File: src/rtl/comparador_pkg.sv
// Shared constants and types for the masked symbol matcher.
package comparador_pkg;

   localparam int WIDTH_DEF   = 5;
   localparam int ENTRIES_DEF = 8;
   localparam int CNT_W_DEF   = 16;

   localparam logic [WIDTH_DEF-1:0] MASK_RST = '1;

   // Table entry at the default symbol width
   typedef struct packed {
      logic                 en;
      logic [WIDTH_DEF-1:0] pattern;
      logic [WIDTH_DEF-1:0] mask;
   } entrada_t;

endpackage

File: src/rtl/comparador_mascara.sv
// Masked equality of one pattern table entry against the incoming symbol.
module comparador_mascara #(
   parameter int WIDTH = 5
) (
   input  logic [WIDTH-1:0] data,
   input  logic [WIDTH-1:0] pattern,
   input  logic [WIDTH-1:0] mask,
   input  logic             en,
   output logic             match
);

   assign match = en & (((data ^ pattern) & mask) == '0);

endmodule

File: src/rtl/comparador_patrones.sv
// Two-stage symbol matcher: programmable masked pattern table, lowest-index
// priority result, multi-match flag and a saturating hit counter.
module comparador_patrones
   import comparador_pkg::*;
#(
   parameter int WIDTH   = WIDTH_DEF,
   parameter int ENTRIES = ENTRIES_DEF,
   parameter int IDX_W   = $clog2(ENTRIES),
   parameter int CNT_W   = CNT_W_DEF
) (
   input  logic             clk,
   input  logic             rst_n,
   input  logic             cfg_we,
   input  logic [IDX_W-1:0] cfg_idx,
   input  logic             cfg_en,
   input  logic [WIDTH-1:0] cfg_pattern,
   input  logic [WIDTH-1:0] cfg_mask,
   input  logic             in_valid,
   output logic             in_ready,
   input  logic [WIDTH-1:0] in_data,
   output logic             out_valid,
   input  logic             out_ready,
   output logic             out_hit,
   output logic [IDX_W-1:0] out_idx,
   output logic             out_multi,
   input  logic             clr_count,
   output logic [CNT_W-1:0] hit_count
);

   typedef struct packed {
      logic             en;
      logic [WIDTH-1:0] pattern;
      logic [WIDTH-1:0] mask;
   } tabla_t;

   tabla_t             tabla [ENTRIES];
   logic [ENTRIES-1:0] match;
   logic [ENTRIES-1:0] s1_match;
   logic               s1_valid;
   logic               adv2;
   logic               load1;
   logic               p_hit;
   logic [IDX_W-1:0]   p_idx;
   logic               p_multi;

   // Out-of-range cfg_idx never equals any generated index, so it is dropped.
   for (genvar i = 0; i < ENTRIES; i++) begin : g_entry
      always_ff @(posedge clk or negedge rst_n) begin
         if (!rst_n) begin
            tabla[i].en      <= 1'b0;
            tabla[i].pattern <= '0;
            tabla[i].mask    <= '1;
         end else if (cfg_we && (cfg_idx == IDX_W'(i))) begin
            tabla[i].en      <= cfg_en;
            tabla[i].pattern <= cfg_pattern;
            tabla[i].mask    <= cfg_mask;
         end
      end

      comparador_mascara #(.WIDTH(WIDTH)) u_mascara (
         .data    (in_data),
         .pattern (tabla[i].pattern),
         .mask    (tabla[i].mask),
         .en      (tabla[i].en),
         .match   (match[i])
      );
   end

   assign adv2     = s1_valid & (~out_valid | out_ready);
   assign load1    = ~s1_valid | adv2;
   assign in_ready = load1;

   always_ff @(posedge clk or negedge rst_n) begin
      if (!rst_n) begin
         s1_valid <= 1'b0;
         s1_match <= '0;
      end else if (load1) begin
         s1_valid <= in_valid;
         if (in_valid) s1_match <= match;
      end
   end

   // Descending scan so the lowest set index wins.
   always_comb begin
      p_hit = 1'b0;
      p_idx = '0;
      for (int i = ENTRIES - 1; i >= 0; i--) begin
         if (s1_match[i]) begin
            p_hit = 1'b1;
            p_idx = IDX_W'(i);
         end
      end
      p_multi = |(s1_match & (s1_match - ENTRIES'(1)));
   end

   always_ff @(posedge clk or negedge rst_n) begin
      if (!rst_n) begin
         out_valid <= 1'b0;
         out_hit   <= 1'b0;
         out_idx   <= '0;
         out_multi <= 1'b0;
      end else if (adv2) begin
         out_valid <= 1'b1;
         out_hit   <= p_hit;
         out_idx   <= p_idx;
         out_multi <= p_multi;
      end else if (out_ready) begin
         out_valid <= 1'b0;
      end
   end

   always_ff @(posedge clk or negedge rst_n) begin
      if (!rst_n) begin
         hit_count <= '0;
      end else if (clr_count) begin
         hit_count <= '0;
      end else if (out_valid && out_ready && out_hit && (hit_count != '1)) begin
         hit_count <= hit_count + CNT_W'(1);
      end
   end

endmodule
File: config.mk
export PLATFORM = ihp-sg13g2
export DESIGN_NAME = comparador_patrones
export DESIGN_NICKNAME = d
export VERILOG_FILES = /design/src/rtl/comparador_pkg.sv /design/src/rtl/comparador_mascara.sv /design/src/rtl/comparador_patrones.sv
export SDC_FILE = /design/constraint.sdc
export NUM_CORES = 1
export LEC_CHECK = 0
export BUFFER_PORTS_ARGS = -buffer_cell sg13g2_buf_2
export CAP_MARGIN = 5
export CORE_MARGIN = 24
export CORE_UTILIZATION = 45
export CTS_CLUSTER_DIAMETER = 80
export DETAILED_ROUTE_END_ITERATION = 8
export SKIP_LAST_GASP = 1
export SLEW_MARGIN = 20
export SYNTH_ARGS = -nofsm -noshare
export SYNTH_HDL_FRONTEND = slang
export SYNTH_SLANG_ARGS = --single-unit
File: constraint.sdc
create_clock -name clk -period 1.4 [get_ports clk]
set_clock_uncertainty 0.15 [all_clocks]
set_input_delay 0.28 -clock clk [delete_from_list [all_inputs] [get_ports clk]]
set_output_delay 0.28 -clock clk [all_outputs]
set_load 0.02 [all_outputs]
==> reports/qor.csv, run 1 <==
stage;metric;value;unit
logic_synthesis;syn_area_per_cell;19.1;µm²
setup_path;CP Max Fanout;6;
setup_path;Worst setup EP type;flop;
route;Initial DRC Count;213;
power_and_ir_drop;Worst IR Drop VDD;0.0169;V
cells_and_area;nets@finish;690;
logic_synthesis;Most used DFF post-synth;dfrbpq_1;
floorplanning;Tap Count;0;
logic_synthesis;commonest cells in the netlist;dfrbpq_1 (119), o21ai_1 (72), nand2_1 (60);
power_and_ir_drop;Sequential Power Share;49.3;%
power_and_ir_drop;power density over the cells;909;mW/mm²
setup_path;cell family with most CP delay;simple AND/OR/NAND/NOR gates;
clock_tree;CTS Sinks;119;
route;drt wl/cell;29.4;µm
min_path;startpoint of the worst hold path;cfg_mask[1];
grt;grt total ovfl;0;
floorplanning;Ports;48;
logic_synthesis;Cells after Synth;531;
route;routed vias;4218;
logic_synthesis;Seq/Total Area, Yosys;57.4;%
logic_synthesis;Synth cell types;30;
route;DRC errors left;0;
setup_path;worst reg2reg setup slack;0.08;ns
sta;RSZ-0062 raised after global routing;false;
logic_synthesis;synth top area cells;dfrbpq_1 (57%), mux2_1 (9.5%), o21ai_1 (6.4%);
logic_synthesis;synth warn;1;
power_and_ir_drop;Net Sw Power;2.11;mW
logic_synthesis;Post-Syn Area;0.0101;mm²
logic_synthesis;count leader, synth;dfrbpq_1;
sta;worst hold slack;0.0335;ns
power_and_ir_drop;Sw Ratio;18.5;%
setup_path;worst flop-to-flop path startpoint;hit_count[4];
setup_path;WP buf/inv;1;
grt;vias in the first global route;4461;
sta;Max Freq;0.755;GHz
setup_path;Worst Setup SP;hit_count[4];
clock_tree;Clk Tree Root Cell;buf_8;
grt;antenna violations before repair;0;
route;drt total wl;19700;µm
clock_tree;CTS max path bufs;3;
power_and_ir_drop;Comb pwr share;9.2;%
logic_synthesis;Yosys top cell area share;57.4;%
place;number of port buffers;47;
grt;largest net degree at the start of global routing;17;
min_path;Hold/Removal Path Class;input port to flop;
sta;Max-slew headroom;85.3;%
sta;Max Slew Vio Count;0;
clock_tree;register clock-pin slew on the reported worst setup and hold paths;0.02;ns
sta;worst-margin pin slew;0.368;ns
power_and_ir_drop;P_leak;697;nW
route;antenna viol nets, final;0;
clock_tree;TritonCTS clock tree;built;
setup_path;CP max stage delay;0.24;ns
floorplanning;core region area;0.0221;mm²
sta;Fin Setup TNS;0;ns
route;DR pass1 iterations;4;
sta;max-fanout violation count;1;
grt;first-pass GRT wire length;30900;µm
floorplanning;Row Count;39;
sta;fin crit period;1.32;ns
floorplanning;die area;0.0393;mm²
logic_synthesis;number of synthesized register bits;119;
cells_and_area;Layout area overhead;23.6;%
sta;Final WS setup;0.0752;ns
power_and_ir_drop;Cell Int Power;9.30;mW
grt;global-route usage over all layers;6.95;%
logic_synthesis;Yosys top cell by area;dfrbpq_1;
place;Place WS;0.0443;ns
cells_and_area;diode count;0;
sta;number of failing hold endpoints at the final stage;0;
sta;final period utilization;94.6;%
outcome;status;complete, but fails checks;
setup_path;slowest CP cell;dfrbpq_1;
clock_tree;CTS buffer count;49;
setup_path;Crit Path Class;flop to flop;
outcome;failing checks;fanout limit;
route;vias per cell;6.28;
floorplanning;Die Span X;198;µm
setup_path;worst path cell trace;nand3_1 -> buf_1 -> nor4_1 -> mux2_1 -> and2_1;
clock_tree;Clk Latency, worst-skew pair;0.37;ns
run;Max Cap Violations;0;
clock_tree;Max H-tree Level;5;
sta;Setup violations, final;0;
place;post-detail-place hpwl;14000;µm
floorplanning;die height;198;µm
setup_path;Worst EP required;1.51;ns
logic_synthesis;Syn Nets;556;
power_and_ir_drop;clock network power share;41.5;%
place;RePlAce Congestion;0.526;
setup_path;crit start category;flop;
setup_path;WP data arrival;1.43;ns
cells_and_area;fraction of layout cells with a size suffix above 1;18.2;%
floorplanning;initial core utilization;46.0;%
==> sequential cells by signal, indices dropped and copies added (netlist names) <==
register / count
out_multi: 1
s1_match: 8
tabla: 88
out_valid: 1
s1_valid: 1
hit_count: 16
out_hit: 1
out_idx: 3
==> area by class of cell <==
class                           count  area [µm²]
Inverter                            7        38.1
Clock buffer                       49        1500
Timing Repair Buffer              119        1110
Multi-Input combinational cell    369        4020
Clock inverter                      9        49.0
Fill cell                        1122        9530
Sequential cell                   119        5830
==> cell usage in the layout (no fill, tap or decap), types with 2 or more instances in the layout <==
cell type | synthesis | layout
buf_2 | 0 | 62
nor2_1 | 51 | 51
and3_1 | 2 | 2
o21ai_1 | 72 | 72
buf_1 | 36 | 44
or4_1 | 8 | 8
nand2_1 | 60 | 60
nand3b_1 | 3 | 3
nand3_1 | 8 | 8
dfrbpq_1 | 119 | 119
nor4_1 | 4 | 4
xnor2_1 | 40 | 40
or3_1 | 3 | 3
buf_8 | 0 | 35
a21oi_1 | 10 | 10
a221oi_1 | 2 | 2
or2_1 | 14 | 14
inv_1 | 7 | 16
nand2b_1 | 8 | 8
nand4_1 | 4 | 4
and4_1 | 2 | 2
nor4_2 | 2 | 2
nor2b_1 | 6 | 6
a21o_1 | 2 | 2
a21oi_2 | 3 | 3
mux2_1 | 53 | 53
nor3_1 | 5 | 5
dlygate4sd3_1 | 0 | 10
and2_1 | 3 | 3
buf_16 | 0 | 16
==> worst reg2reg max path, stage by stage, from the launching register on <==
cell and delay (ns):
dfrbpq_1 0.24, nand3_1 0.18, buf_1 0.16, nor4_1 0.20, mux2_1 0.20, and2_1 0.08
==> path summary, 6_finish.rpt <==
kind,to,depth (start not counted)
worst max-delay path,hit_count[10],5
worst min-delay path,tabla[45],2
worst max register to register,hit_count[10],5
worst min register to register,out_idx[1],2
max in group asynchronous,tabla[78],4
min in group asynchronous,tabla[66],2
==> cells by family after synthesis <==
logic type                count (synthesis)  synth area share, %
buffers and inverters                    43                 2.95
and+or+nand+nor                         186                 16.0
muxes                                    53                 9.47
AOI/OAI and AO/OA                        90                 8.40
DFF                                     119                 57.4
xor gates and xnor gates                 40                 5.72
==> what timing repair did <==
action / 4_1_cts / 5_1_grt
gates resized for setup: 0 / 2
hold endpoints to repair: 3 / 11
setup buffers: 0 / 3
hold buffers: 4 / 6
endpoints found under the setup margin: 0 / 12
==> routing by layer <==
metal / wire length, µm / GRT usage, % / part of all wire (%) / up-vias
Metal1: - / - / - / 2182
Metal2: 9960 / 16.0 / 50 / 1980
Metal3: 9500 / 12.1 / 48 / 56
Metal4: 261 / 0.0567 / 1.3 / 0
Metal5: 0 / 0 / 0 / -
==> stage by stage <==
stage	area (µm²)	util, %	std cells	total power [mW]
floorplan	10100	-	531	6.29
global placement	10800	48.9	601	6.63
detailed placement	10800	48.9	601	6.67
global route	12500	56.8	672	11.8
CTS	12400	56.3	663	11.4
finish	12500	56.8	672	11.4
==> power by group through the flow <==
stage | logic (mW) | registers, mW | clock network, mW
finish | 1.05 | 5.62 | 4.74
global placement | 0.993 | 5.64 | 0
detailed placement | 1.02 | 5.65 | 0
CTS | 1.04 | 5.63 | 4.76
global route | 1.17 | 5.68 | 4.96
floorplan | 0.674 | 5.61 | 0
Power figures use the tool's default switching activity.
==> inputs of run 2 (changes only) <==
--- a/config.mk
+++ b/config.mk
@@ -11,6 +11,8 @@
 export CORE_UTILIZATION = 45
 export CTS_CLUSTER_DIAMETER = 80
 export DETAILED_ROUTE_END_ITERATION = 8
+export GPL_ROUTABILITY_DRIVEN = 0
+export PLACE_DENSITY_LB_ADDON = 0.15
 export SKIP_LAST_GASP = 1
 export SLEW_MARGIN = 20
 export SYNTH_ARGS = -nofsm -noshare
==> run 2 against run 1 <==
- the flow still finishes with violations (fanout limit)
- critical path depth grew 1
- global-route usage shrank 0.16 points
- register-to-register slack is essentially flat
- sequential share of layout area grew 0.12 points
- die area is the same
- maximum frequency grew 0.78%
- clock power is essentially flat
- design area shrank 0.22%
- utilization shrank 0.12 points
- power shrank 0.52%
- first-iteration DRC count shrank 18%
- critical path type unchanged
- critical endpoint is now hit_count[14]
- highest routed layer is now Metal5
==> reports/qor.csv, run 2 (synthesis results as in run 1) <==
stage;metric;value;unit;change
outcome;status;complete, but fails checks;;
outcome;failing checks;fanout limit;;
setup_path;cell family with most CP delay;simple AND/OR/NAND/NOR gates;;
floorplanning;die area;0.0393;mm²;unchanged
sta;worst hold slack;0.0238;ns;-0.00977 ns
grt;vias in the first global route;4517;;+1.3%
place;# placed instances;604;;+0.50%
setup_path;WP data arrival;1.40;ns;-0.03 ns
grt;routing usage on Metal2;15.4;%;-0.57 points
cells_and_area;Layout area overhead;23.4;%;
floorplanning;Ports;48;;unchanged
cells_and_area;non-filler cells in the finished layout;672;;unchanged
setup_path;Crit Path Class;flop to flop;;
clock_tree;Clk Latency, worst-skew pair;0.36;ns;about the same
route;routed vias;4202;;-0.38%
route;drt total wl;19100;µm;-3.3%
sta;final period utilization;93.9;%;-0.73 points
sta;Max Slew Vio Count;0;;unchanged
clock_tree;CTS Sinks;119;;unchanged
cells_and_area;most common cell after layout, fill and taps aside;dfrbpq_1;;
place;post-detail-place hpwl;13900;µm;-1.3%
power_and_ir_drop;Sw Ratio;18.2;%;-0.35 points
route;Initial DRC Count;174;;-18%
run;Max Cap Violations;0;;unchanged
sta;fin crit period;1.31;ns;-0.0103 ns
floorplanning;core region area;0.0221;mm²;unchanged
setup_path;critical path depth;6;;+1
power_and_ir_drop;Net Sw Power;2.06;mW;-2.4%
power_and_ir_drop;clock network power share;41.6;%;about the same
floorplanning;Die Span X;198;µm;unchanged
grt;Metal4 Use GR;0;%;-0.057 points
grt;Top Usage Layer GRT;Metal2;;
power_and_ir_drop;Comb pwr share;9.0;%;-0.2 points
clock_tree;CTS max path bufs;3;;unchanged
clock_tree;Clk Tree Root Cell;buf_8;;
power_and_ir_drop;P_leak;691;nW;-0.91%
setup_path;CP dominant cell by count;buf_1;;
floorplanning;Row Count;39;;unchanged
setup_path;crit start category;flop;;
place;number of port buffers;47;;unchanged
setup_path;Worst setup EP type;flop;;
floorplanning;die height;198;µm;unchanged
setup_path;CP Max Fanout;5;;-1
cells_and_area;commonest non-fill, non-tap cells in the layout;dfrbpq_1 (118), o21ai_1 (72), nand2_1 (60);;
grt;first-pass GRT wire length;30200;µm;-2.4%
clock_tree;CTS buffer count;49;;unchanged
sta;number of failing hold endpoints at the final stage;0;;unchanged
min_path;Hold/Removal Path Class;input port to flop;;
route;vias per cell;6.25;;-0.38%
cells_and_area;Largest register FFs;88;;unchanged
grt;grt total ovfl;0;;unchanged
min_path;Worst Hold Path Cells;2;;unchanged
grt;largest net degree at the start of global routing;17;;unchanged
sta;worst-margin pin slew;0.339;ns;-0.0288 ns
floorplanning;initial core utilization;46.0;%;unchanged
route;DRC errors left;0;;unchanged
floorplanning;Tap Count;0;;unchanged
cells_and_area;Top Registers;tabla (88), hit_count (16), s1_match (8);;
route;DR pass1 iterations;4;;unchanged
power_and_ir_drop;Cell Int Power;9.29;mW;about the same
power_and_ir_drop;power density over the cells;907;mW/mm²;-0.30%
power_and_ir_drop;Tot Pwr;11.4;mW;-0.52%
route;antenna viol nets, final;0;;unchanged
clock_tree;register clock-pin slew on the reported worst setup and hold paths;0.02;ns;about the same
sta;max-fanout violation count;1;;unchanged
cells_and_area;diode count;0;;unchanged
setup_path;r2r worst-path depth;6;;+1
cells_and_area;Top reg by flops;tabla;;
setup_path;Worst EP required;1.48;ns;-0.03 ns
power_and_ir_drop;Worst IR Drop VDD;0.0139;V;-18%
setup_path;WP buf/inv;3;;+2
grt;antenna violations before repair;0;;unchanged
sta;Max Freq;0.761;GHz;+0.78%
power_and_ir_drop;Sequential Power Share;49.4;%;about the same
cells_and_area;fraction of layout cells with a size suffix above 1;18.0;%;-0.15 points
setup_path;CP max stage delay;0.23;ns;about the same
grt;global-route usage over all layers;6.80;%;-0.16 points
cells_and_area;nets@finish;690;;unchanged
setup_path;slowest CP cell;nor4_2;;
route;drt wl/cell;28.4;µm;-3.3%
setup_path;worst path cell trace;nand4_1 -> buf_2 -> nor4_2 -> buf_1 -> buf_1 -> a221oi_1;;
clock_tree;Max H-tree Level;5;;unchanged
sta;Setup violations, final;0;;unchanged
sta;Max-slew headroom;86.5;%;+1.1 points
clock_tree;TritonCTS clock tree;built;;
grt;GR Util Metal3;12.1;%;-0.070 points
[run 2: final timing paths]
check | startpoint | end | slack [ns]
max | hit_count[3] | hit_count[14] | 0.09
min | cfg_mask[4] | tabla[15] | 0.02
max reg2reg | hit_count[3] | hit_count[14] | 0.09
min reg2reg | tabla[13] | tabla[13] | 0.13
max in group asynchronous | rst_n | tabla[29] | 0.52
min in group asynchronous | rst_n | hit_count[0] | 0.16
[run 2: metrics by stage]
step	worst slack (ns)	utilization, %	cell area [µm²]	setup TNS (ns)
after global routing	-0.00882	56.7	12500	-0.0136
after global placement	0.0909	49.1	10800	0
final	0.0854	56.7	12500	0
after CTS	0.0558	56.5	12500	0
after detailed placement	0.0522	49.2	10900	0
after floorplan	0.0366	-	10100	0
[run 2: layout make-up]
type                       count  area [µm²]
clock inverter                 9        49.0
clock buffer                  49        1500
inverter                       7        38.1
multi-input combinational    369        4020
fill                        1171        9560
timing repair buffer         119        1080
sequential                   119        5830
[run 2: metal layers]
metal / wire, µm / up-vias
Metal1: - / 2178
Metal2: 9300 / 1956
Metal3: 9470 / 61
Metal4: 281 / 7
Metal5: 33 / -
[run 2: power by group through the flow]
stage               clock (mW)  combinational (mW)  sequential (mW)
floorplan                    0               0.674             5.61
global placement             0               0.996             5.63
detailed placement           0                1.02             5.64
CTS                       4.77                1.03             5.61
global route              4.97                1.15             5.66
finish                    4.72                1.02             5.61
[run 2: timing repair]
item                       4_1_cts  5_1_grt
hold buffers                     4        0
gates resized for setup          0        2
hold endpoints to repair         5        0
setup endpoints to repair        0        6
setup buffers                    0        6
==> inputs of run 3 (changes only) <==
==> constraint.sdc (replaced) <==
create_clock -name clk -period 1.67 [get_ports clk]
set_clock_uncertainty 0.15 [all_clocks]
set_input_delay 0.334 -clock clk [delete_from_list [all_inputs] [get_ports clk]]
set_output_delay 0.334 -clock clk [all_outputs]
set_load 0.02 [all_outputs]
==> run 3 against run 2 <==
- the run still ends with fanout limit unresolved
- maximum frequency is 9.7% lower
- global-route usage is 0.070 points lower
- non-clock buffer count is 27 lower
- via count is 3.5% lower
- wire length is 1.3% lower
- combinational power is 18% lower
- clock power is 16% lower
- worst setup slack better by 0.13 ns
- sequential share of layout area is 1.2 points higher
- sequential power is 16% lower
- critical endpoint is now hit_count[0]
- highest routed layer is now Metal4
==> reports/qor.csv, run 3 (synthesis results as in run 1) <==
stage;metric;value;unit;change
place;number of port buffers;47;;unchanged
floorplanning;core region area;0.0221;mm²;unchanged
setup_path;crit start category;flop;;
run;Max Cap Violations;0;;unchanged
cells_and_area;commonest non-fill, non-tap cells in the layout;dfrbpq_1 (119), o21ai_1 (72), nand2_1 (60);;
power_and_ir_drop;Net Sw Power;1.74;mW;-16%
setup_path;Worst setup EP type;flop;;
floorplanning;Ports;48;;unchanged
sta;fin crit period;1.46;ns;+0.141 ns
power_and_ir_drop;P_leak;708;nW;+2.5%
cells_and_area;diode count;0;;unchanged
clock_tree;TritonCTS clock tree;built;;
clock_tree;CTS max path bufs;3;;unchanged
power_and_ir_drop;Sw Ratio;18.3;%;+0.13 points
route;routed vias;4053;;-3.5%
min_path;hold endpoint;out_valid;;
clock_tree;Clk Latency, worst-skew pair;0.36;ns;about the same
grt;largest net degree at the start of global routing;17;;unchanged
sta;Max Slew Vio Count;0;;unchanged
sta;worst-margin pin slew;0.377;ns;+0.0383 ns
sta;Max Freq;0.687;GHz;-9.7%
cells_and_area;fraction of layout cells with a size suffix above 1;16.7;%;-1.3 points
sta;RSZ-0062 raised after global routing;false;;
clock_tree;CTS Sinks;119;;unchanged
sta;worst hold slack;0.0648;ns;+0.0410 ns
grt;antenna violations before repair;0;;unchanged
clock_tree;Clk Tree Root Cell;buf_8;;
setup_path;r2r worst-path depth;5;;-1
cells_and_area;Top Registers;tabla (88), hit_count (16), s1_match (8);;
floorplanning;initial core utilization;46.0;%;unchanged
sta;Setup violations, final;0;;unchanged
route;Initial DRC Count;169;;-2.9%
cells_and_area;nets@finish;663;;-3.9%
place;post-detail-place hpwl;13700;µm;-0.98%
setup_path;RR Endpoint;hit_count[0];;
floorplanning;die height;198;µm;unchanged
sta;number of failing hold endpoints at the final stage;0;;unchanged
power_and_ir_drop;Sequential Power Share;49.5;%;about the same
place;placed cell areas;0.0106;mm²;-2.0%
min_path;Worst Hold Path Cells;3;;+1
outcome;failing checks;fanout limit;;
sta;final period utilization;87.2;%;-6.7 points
power_and_ir_drop;Worst IR Drop VDD;0.00730;V;-47%
grt;grt total ovfl;0;;unchanged
setup_path;CP Max Fanout;7;;+2
route;drt total wl;18800;µm;-1.3%
sta;max-fanout violation count;1;;unchanged
grt;vias in the first global route;4449;;-1.5%
power_and_ir_drop;clock network power share;41.7;%;about the same
power_and_ir_drop;Comb pwr share;8.8;%;-0.2 points
grt;global-route usage over all layers;6.73;%;-0.070 points
grt;first-pass GRT wire length;29900;µm;-1.0%
clock_tree;CTS buffer count;49;;unchanged
outcome;status;complete, but fails checks;;
cells_and_area;design area;0.0122;mm²;-2.5%
floorplanning;Die Span X;198;µm;unchanged
route;DR pass1 iterations;4;;unchanged
setup_path;Crit Path Class;flop to flop;;
floorplanning;Tap Count;0;;unchanged
clock_tree;post_cts resized;0;;unchanged
cells_and_area;most common cell after layout, fill and taps aside;dfrbpq_1;;
route;antenna viol nets, final;0;;unchanged
cells_and_area;non-filler cells in the finished layout;645;;-4.0%
cells_and_area;Top reg by flops;tabla;;
setup_path;worst reg2reg setup slack;0.21;ns;+0.13 ns
sta;Fin Setup TNS;0;ns;unchanged
cells_and_area;Largest register FFs;88;;unchanged
place;# placed instances;586;;-3.0%
sta;Max-slew headroom;85.0;%;-1.5 points
power_and_ir_drop;Cell Int Power;7.77;mW;-16%
power_and_ir_drop;Tot Pwr;9.51;mW;-16%
setup_path;worst flop-to-flop path startpoint;hit_count[8];;
floorplanning;die area;0.0393;mm²;unchanged
route;DRC errors left;0;;unchanged
setup_path;WP data arrival;1.54;ns;+0.14 ns
route;vias per cell;6.28;;+0.49%
min_path;Hold/Removal Path Class;input port to flop;;
setup_path;Worst EP required;1.76;ns;+0.28 ns
floorplanning;Row Count;39;;unchanged
route;drt wl/cell;29.2;µm;+2.9%
clock_tree;register clock-pin slew on the reported worst setup and hold paths;0.02;ns;about the same
min_path;startpoint of the worst hold path;out_ready;;
clock_tree;Max H-tree Level;5;;unchanged
cells_and_area;Layout area overhead;20.3;%;
power_and_ir_drop;power density over the cells;779;mW/mm²;-14%
==> run 3: worst max-delay path by stage <==
stage,slack [ns],endpoint,start,depth (start not counted)
global route,0.09,hit_count[1],hit_count[8],5
detailed placement,0.23,hit_count[14],out_ready,5
global placement,0.25,hit_count[14],out_ready,5
finish,0.21,hit_count[0],hit_count[8],5
CTS,0.22,hit_count[0],hit_count[8],5
floorplan,0.31,hit_count[5],hit_count[8],4
==> run 3: per-stage QoR <==
stage	setup slack, ns	util (%)
after detailed placement	0.229	48.2
after floorplan	0.307	-
after global routing	0.0880	55.3
after global placement	0.246	48.2
final	0.215	55.3
after CTS	0.223	55.3
==> run 3: final cells by class <==
class / instances / area [µm²]
flip-flops and latches: 119 / 5830
multi-input cells: 369 / 4020
repair buffers: 92 / 769
clock inverters: 9 / 49.0
clock buffers: 49 / 1500
inverters: 7 / 38.1
fillers: 1165 / 9870
==> run 3: power groups by stage <==
stage / Combinational [mW] / Sequential [mW] / Clock, mW
after CTS: 0.848 / 4.71 / 4.00
after global routing: 0.949 / 4.75 / 4.16
after global placement: 0.825 / 4.72 / 0
after floorplan: 0.565 / 4.70 / 0
final: 0.839 / 4.71 / 3.97
after detailed placement: 0.841 / 4.73 / 0
==> run 3: timing repair <==
item | in CTS | in global routing
endpoints found under the hold margin | 1 | 0
hold buffers | 1 | 0
setup buffers | 0 | 0
==> run 3: critical path: stages (launching register included) <==
cell,delay [ns]
dfrbpq_1,0.22
nand4_1,0.28
nor4_2,0.33
buf_1,0.18
nand2_2,0.08
a21oi_1,0.09
==> run 3: routing by layer <==
layer	track usage [%]	vias to the layer above	routed length (µm)	share of wire (%)
Metal5	0	-	0	0
Metal3	11.9	34	9240	49
Metal2	15.4	1894	9470	50
Metal4	0	0	130	0.69
Metal1	-	2125	-	-
